**src/rtl/urv_dm_wb_master.sv**
```systemverilog
// urv_dm_wb_master: bridges the CPU data-memory port to a pipelined Wishbone B4 master
//   clk_i, rst_i                  clock, synchronous active-high reset
//   dm_addr_i/data_s_i/select_i   CPU request address, store data, byte lanes
//   dm_store_i, dm_load_i         CPU requests (store wins when both are set)
//   dm_ready_o                    request accepted this cycle when high
//   dm_data_l_o, dm_*_done_o      load data and one-cycle completion pulses
//   bus_err_o                     sticky error/timeout flag
//   wb_*                          pipelined Wishbone master port
module urv_dm_wb_master #(
  parameter int unsigned g_timeout  = 255,
  parameter logic [31:0] g_err_data = 32'h0000_0000
) (
  input  logic        clk_i,
  input  logic        rst_i,
  input  logic [31:0] dm_addr_i,
  input  logic [31:0] dm_data_s_i,
  input  logic [3:0]  dm_data_select_i,
  input  logic        dm_store_i,
  input  logic        dm_load_i,
  output logic        dm_ready_o,
  output logic [31:0] dm_data_l_o,
  output logic        dm_load_done_o,
  output logic        dm_store_done_o,
  output logic        bus_err_o,
  output logic [31:0] wb_adr_o,
  output logic [31:0] wb_dat_o,
  output logic [3:0]  wb_sel_o,
  output logic        wb_we_o,
  output logic        wb_cyc_o,
  output logic        wb_stb_o,
  input  logic [31:0] wb_dat_i,
  input  logic        wb_ack_i,
  input  logic        wb_err_i,
  input  logic        wb_stall_i
);
  typedef enum logic [1:0] {IDLE, STROBE, WAIT_ACK} state_t;
  // the counter holds the number of completed bus cycles, so the last allowed one is g_timeout-1
  localparam logic [15:0] CNT_LAST = 16'(g_timeout - 1);
  state_t state, state_n;
  logic [15:0] cnt;
  logic accept, fin, bad;
  assign dm_ready_o = state == IDLE;
  assign wb_cyc_o   = state != IDLE;
  assign wb_stb_o   = state == STROBE;
  always_ff @(posedge clk_i) state <= rst_i ? IDLE : state_n;
  always_comb begin
    state_n = state;
    accept  = 1'b0;
    fin     = 1'b0;
    bad     = 1'b0;
    case (state)
      IDLE: begin
        accept  = dm_load_i | dm_store_i;
        state_n = accept ? STROBE : IDLE;
      end
      STROBE, WAIT_ACK: begin
        // a real response beats a simultaneous timeout; ERR beats ACK
        fin     = wb_ack_i | wb_err_i | (cnt == CNT_LAST);
        bad     = wb_err_i | ~wb_ack_i;
        state_n = fin ? IDLE : (state == STROBE && !wb_stall_i) ? WAIT_ACK : state;
      end
      default: state_n = IDLE;
    endcase
  end
  always_ff @(posedge clk_i) begin
    if (rst_i) begin
      cnt             <= '0;
      wb_adr_o        <= '0;
      wb_dat_o        <= '0;
      wb_sel_o        <= '0;
      wb_we_o         <= 1'b0;
      dm_data_l_o     <= '0;
      dm_load_done_o  <= 1'b0;
      dm_store_done_o <= 1'b0;
      bus_err_o       <= 1'b0;
    end else begin
      dm_load_done_o  <= fin & ~wb_we_o;
      dm_store_done_o <= fin & wb_we_o;
      bus_err_o       <= bus_err_o | (fin & bad);
      cnt             <= accept ? '0 : (state != IDLE) ? cnt + 16'd1 : cnt;
      if (accept) begin
        wb_adr_o <= dm_addr_i & ~32'h3;
        wb_dat_o <= dm_data_s_i;
        wb_sel_o <= dm_data_select_i;
        wb_we_o  <= dm_store_i;
      end
      if (fin && !wb_we_o) dm_data_l_o <= bad ? g_err_data : wb_dat_i;
    end
  end
endmodule

```
**config.mk**
```make
export PLATFORM = asap7
export DESIGN_NAME = urv_dm_wb_master
export DESIGN_NICKNAME = d
export VERILOG_FILES = /design/src/rtl/urv_dm_wb_master.sv
export SDC_FILE = /design/constraint.sdc
export NUM_CORES = 1
export LEC_CHECK = 0
export ABC_AREA = 1
export BUFFER_PORTS_ARGS = -buffer_cell BUFx2_ASAP7_75t_R
export CAP_MARGIN = 40
export CORE_MARGIN = 1
export CORE_UTILIZATION = 55
export CORNER = WC
export DETAILED_ROUTE_END_ITERATION = 6
export PLACE_DENSITY = 0.86
export SLEW_MARGIN = 25
export SYNTH_ARGS = -nofsm -noshare
export SYNTH_HDL_FRONTEND = slang
export SYNTH_SLANG_ARGS = --single-unit
```
**constraint.sdc**
```tcl
# times in ps, capacitances in fF
create_clock -name clk_i -period 1150 [get_ports clk_i]
set_clock_uncertainty 5 [all_clocks]
set_input_delay 230 -clock clk_i [delete_from_list [all_inputs] [get_ports clk_i]]
set_output_delay 230 -clock clk_i [all_outputs]
set_load 10 [all_outputs]
```
### Word-level counts from Yosys, hierarchy flattened

Index checks and enable logic that the tools add are counted.

* word-level logic and storage cells: 41
* input port bits: 107
* output and inout port bits: 107
* register bits after elaboration: 120

* $add $sub $neg: 1
* mux-type cells: 8
* equal/unequal tests: 4
* bitwise logic cells: 10
* reductions and logical operators: 8

Operator list (number)
* two-way mux 32 bit: 1
* adder 16 x 1 -> 16 bit (second input constant): 1
* equality test 16 x 8 -> 1 bit (second input constant): 1
* bitwise OR 1 bit: 5
* two-way mux 1 bit: 4
* two-way mux 2 bit: 2
* one-hot mux 2 bit (2 select lines): 1
* OR reduction 2 bit: 2
* bitwise AND 1 bit: 3
* inequality test 3 bit (second input constant): 1
* equality test 2 x 1 -> 1 bit (second input constant): 1
* equality test 2 bit (second input constant): 1
* logical AND 1 bit: 2
* logical NOT 1 bit: 2
* logical NOT 2 bit: 1
* NOT 1 bit: 2
* nonzero test 2 bit: 1

### Depth between registers and ports, before layout

* depth in word-level cells: 5
* gate-level depth with buffers: 10
* mapped depth without buffers: 8

### Worst setup path after synthesis

No wires, ideal clock.

* kind: reg2out
* start: register wb_we_o
* end: output wb_we_o
* cell stages (with the launch flop): 4
* setup slack: 644.6 ps
* arrival time: 270.4 ps
* path through: DFFHQNx1 BUFx2 INVx1 BUFx2

RTL lines
* start, declared: line 28 `output logic wb_we_o,`
* start signal, assigned: line 85 `wb_we_o <= dm_store_i;`

No word-level cell between the ends.

### Worst setup path after layout

* start: register wb_we_o
* end: output wb_we_o

No word-level cell between the ends.

==> flow_summary.yaml <==
hold_path:
  hold_depth: 1
  hold_class: "reg -> reg"
detailed_routing:
  routed_via_density: 6.51
  drt_iter0_drc: 151
  vias: 6195
  wl_um: 1770
  drtAntennaViolNets: 0
  route.detailed.drc: 0
  avgRoutedWirePerCell_um: 1.86
  first_pass_iters: 3
clock_network:
  cts_tree: "done"
  clk_path_buf_depth: 2
  cts-root-buf: "BUFx4"
  ctsResizeCount: 0
  numCtsBuffers: 17
  htreeDepth: 4
  clock_latency_ps: 122
  cts_setup_buffers: 0
  clock_sinks: 120
  ctsHoldBuffers: 0
  clkSlewWorstSetupHoldPaths_ps: 20
synthesis:
  synthTopCellsByArea: "DFFHQNx1 42%, OA21x2 17%, INVx1 6.2%, NAND3x1 6.1%, AOI21x1 5.4%"
  synthCells: 653
  synth.avg_cell_area_um2: 0.128
  yosysTopAreaCellShare: 0.419
  seq_area_frac_synth: 0.419
  synth-seq-cells: 120
  synth_warnings: 1
  synth_cell_types: 28
  synth_area_um2: 83.6
  synth_top_area_cell: "DFFHQNx1"
grt:
  grt_first_pass_wirelength_um: 2810
  grt_pass1_vias: 6038
  grt_max_degree: 55
  track_usage: 0.105
  gr-total-overflow: 0
sta:
  finalSetupViolCount: 0
  finalCritPeriodShare: 0.646
  fin_setup_tns_ps: 0
  slew_headroom: 0.396
  rsz0062_at_grt: "false"
  worstMarginPinSlew_ps: 193
  hold_viol_final: 0
  period_minus_slack_ps: 743
  maxSlewViolCount: 0
  max_freq_ghz: 1.35
worst_setup_path:
  worstPathRequired_ps: 915
  cpPeakStageDelay_ps: 152
  worstPathCellList: "BUFx12 > INVx2 > BUFx2"
  path_max_fanout: 16
  reg2regPathDepth: 5
  cp-end-kind: "output port"
  slowest_stage: "DFFHQNx3"
  critical_path_depth: 3
  startpoint_type: "flip-flop"
  crit_type: "reg -> out"
  timing.critical_path.buf_inv: 3
  path_delay_family: "buffers and inverters"
  cp.arrival_ps: 508
pwr:
  power_per_cell_area_nw_per_um2: 2890
  p_sw_frac: 0.310
  power.leakage_nw: 1330
  p_int_mw: 0.209
  ir_drop_v: 0.00110
  power.share.combinational: 0.269
  seq_power_share: 0.363
  clockPowerShare: 0.368
  switchingPower_mw: 0.0945
layout:
  drive_gt1_frac: 0.524
  final_net_count: 956
  fin_util: 0.707
  area_delta_synth_final_pct: 26.0
  layout_commonest_cell: "BUFx2"
  mostFrequentLayoutCells: "215 x BUFx2, 136 x OA21x2, 119 x DFFHQNx1, 117 x INVx1, 43 x AND2x2"
  antenna_cells: 0
outcome:
  outcome: "complete, no violations"
floorplan:
  die-height_um: 14.3
  rows: 45
  boundaryPins: 214
  die_w_um: 14.3
  die_area_um2: 205
  start_util: 0.561
  core-area_um2: 149
place:
  place.gp.congestion: 0.580
  portBuffers: 209
  dp_hpwl_um: 1330
flow_run:
  max_cap_viol_count: 0
## metal layers
layer | track usage | up-vias | wire (um)
M3 | 0.194 | 403 | 808
M6 | 0 | 0 | 0
M2 | 0.216 | 3184 | 629
M5 | 0.0588 | 0 | 132
M1 | - | 2463 | -
M7 | 0 | - | 0
M4 | 0.0511 | 145 | 194
## registers in the layout, summed over array words and instances, names as in the netlist
name and cells:
dm_data_l_o 32, state 2, wb_adr_o 30, cnt 16
dm_load_done_o 1, bus_err_o 1, wb_we_o 1, wb_sel_o 4
wb_dat_o 32, dm_store_done_o 1
## path summary, 6_finish.rpt
| check | from | end | slack (ps) |
|---|---|---|---|
| min | bus_err_o$_SDFF_PP0_ | bus_err_o$_SDFF_PP0_ | 75 |
| max | wb_we_o$_SDFFE_PP0P_ | wb_we_o | 407 |
| max reg2reg | wb_we_o$_SDFFE_PP0P_ | dm_data_l_o[17]$_SDFFE_PP0P_ | 625 |
| min reg2reg | bus_err_o$_SDFF_PP0_ | bus_err_o$_SDFF_PP0_ | 75 |
## layout make-up
| cell class | instances | area [um2] |
|---|---|---|
| Tie cell | 2 | 0.0875 |
| Sequential cell | 120 | 35.0 |
| Inverter | 125 | 5.64 |
| Clock buffer | 28 | 5.23 |
| Timing Repair Buffer | 224 | 18.0 |
| Tap cell | 90 | 2.62 |
| Multi-Input combinational cell | 359 | 38.5 |
| Fill cell | 719 | 43.6 |
| Clock inverter | 3 | 0.248 |
## synthesized netlist by cell type (all sizes together)
cell,n
OA21,136
INV,125
DFFHQN,120
BUF,48
AND2,44
AOI21,39
OAI21,37
NAND3,32
NAND2,20
NOR2,20
AND3,15
AO21,11
AO32,1
AOI211,1
OAI22,1
OR3,1
TIELO,1
XOR2,1
## power groups by stage
stage	Combinational [mW]	Clock [mW]	Sequential, mW
finish	0.0819	0.112	0.111
global route	0.0845	0.117	0.111
detailed placement	0.0809	0	0.113
CTS	0.0812	0.113	0.111
floorplan	0.0662	0	0.113
global placement	0.0776	0	0.114
## kinds of logic after synthesis
logic type	after synthesis	synth area share
buffers and inverters	173	0.120
other	1	0.000523
AOI/OAI and AO/OA	226	0.289
and+or+nand+nor	132	0.170
DFF	120	0.419
xor gates and xnor gates	1	0.00192
## stage by stage
step                std cells  total power, mW  cell area, um2  hold WS (ps)  setup WS, ps
finish                    951            0.305             105          74.5           407
global route              951            0.312             105          81.9           390
CTS                       947            0.305             105          74.5           403
detailed placement        916            0.194            99.0          74.2           536
global placement          910            0.192            97.5          72.9           482
floorplan                 654            0.179            83.6          69.6           645
No activity file was read; power rests on OpenSTA's default activity.
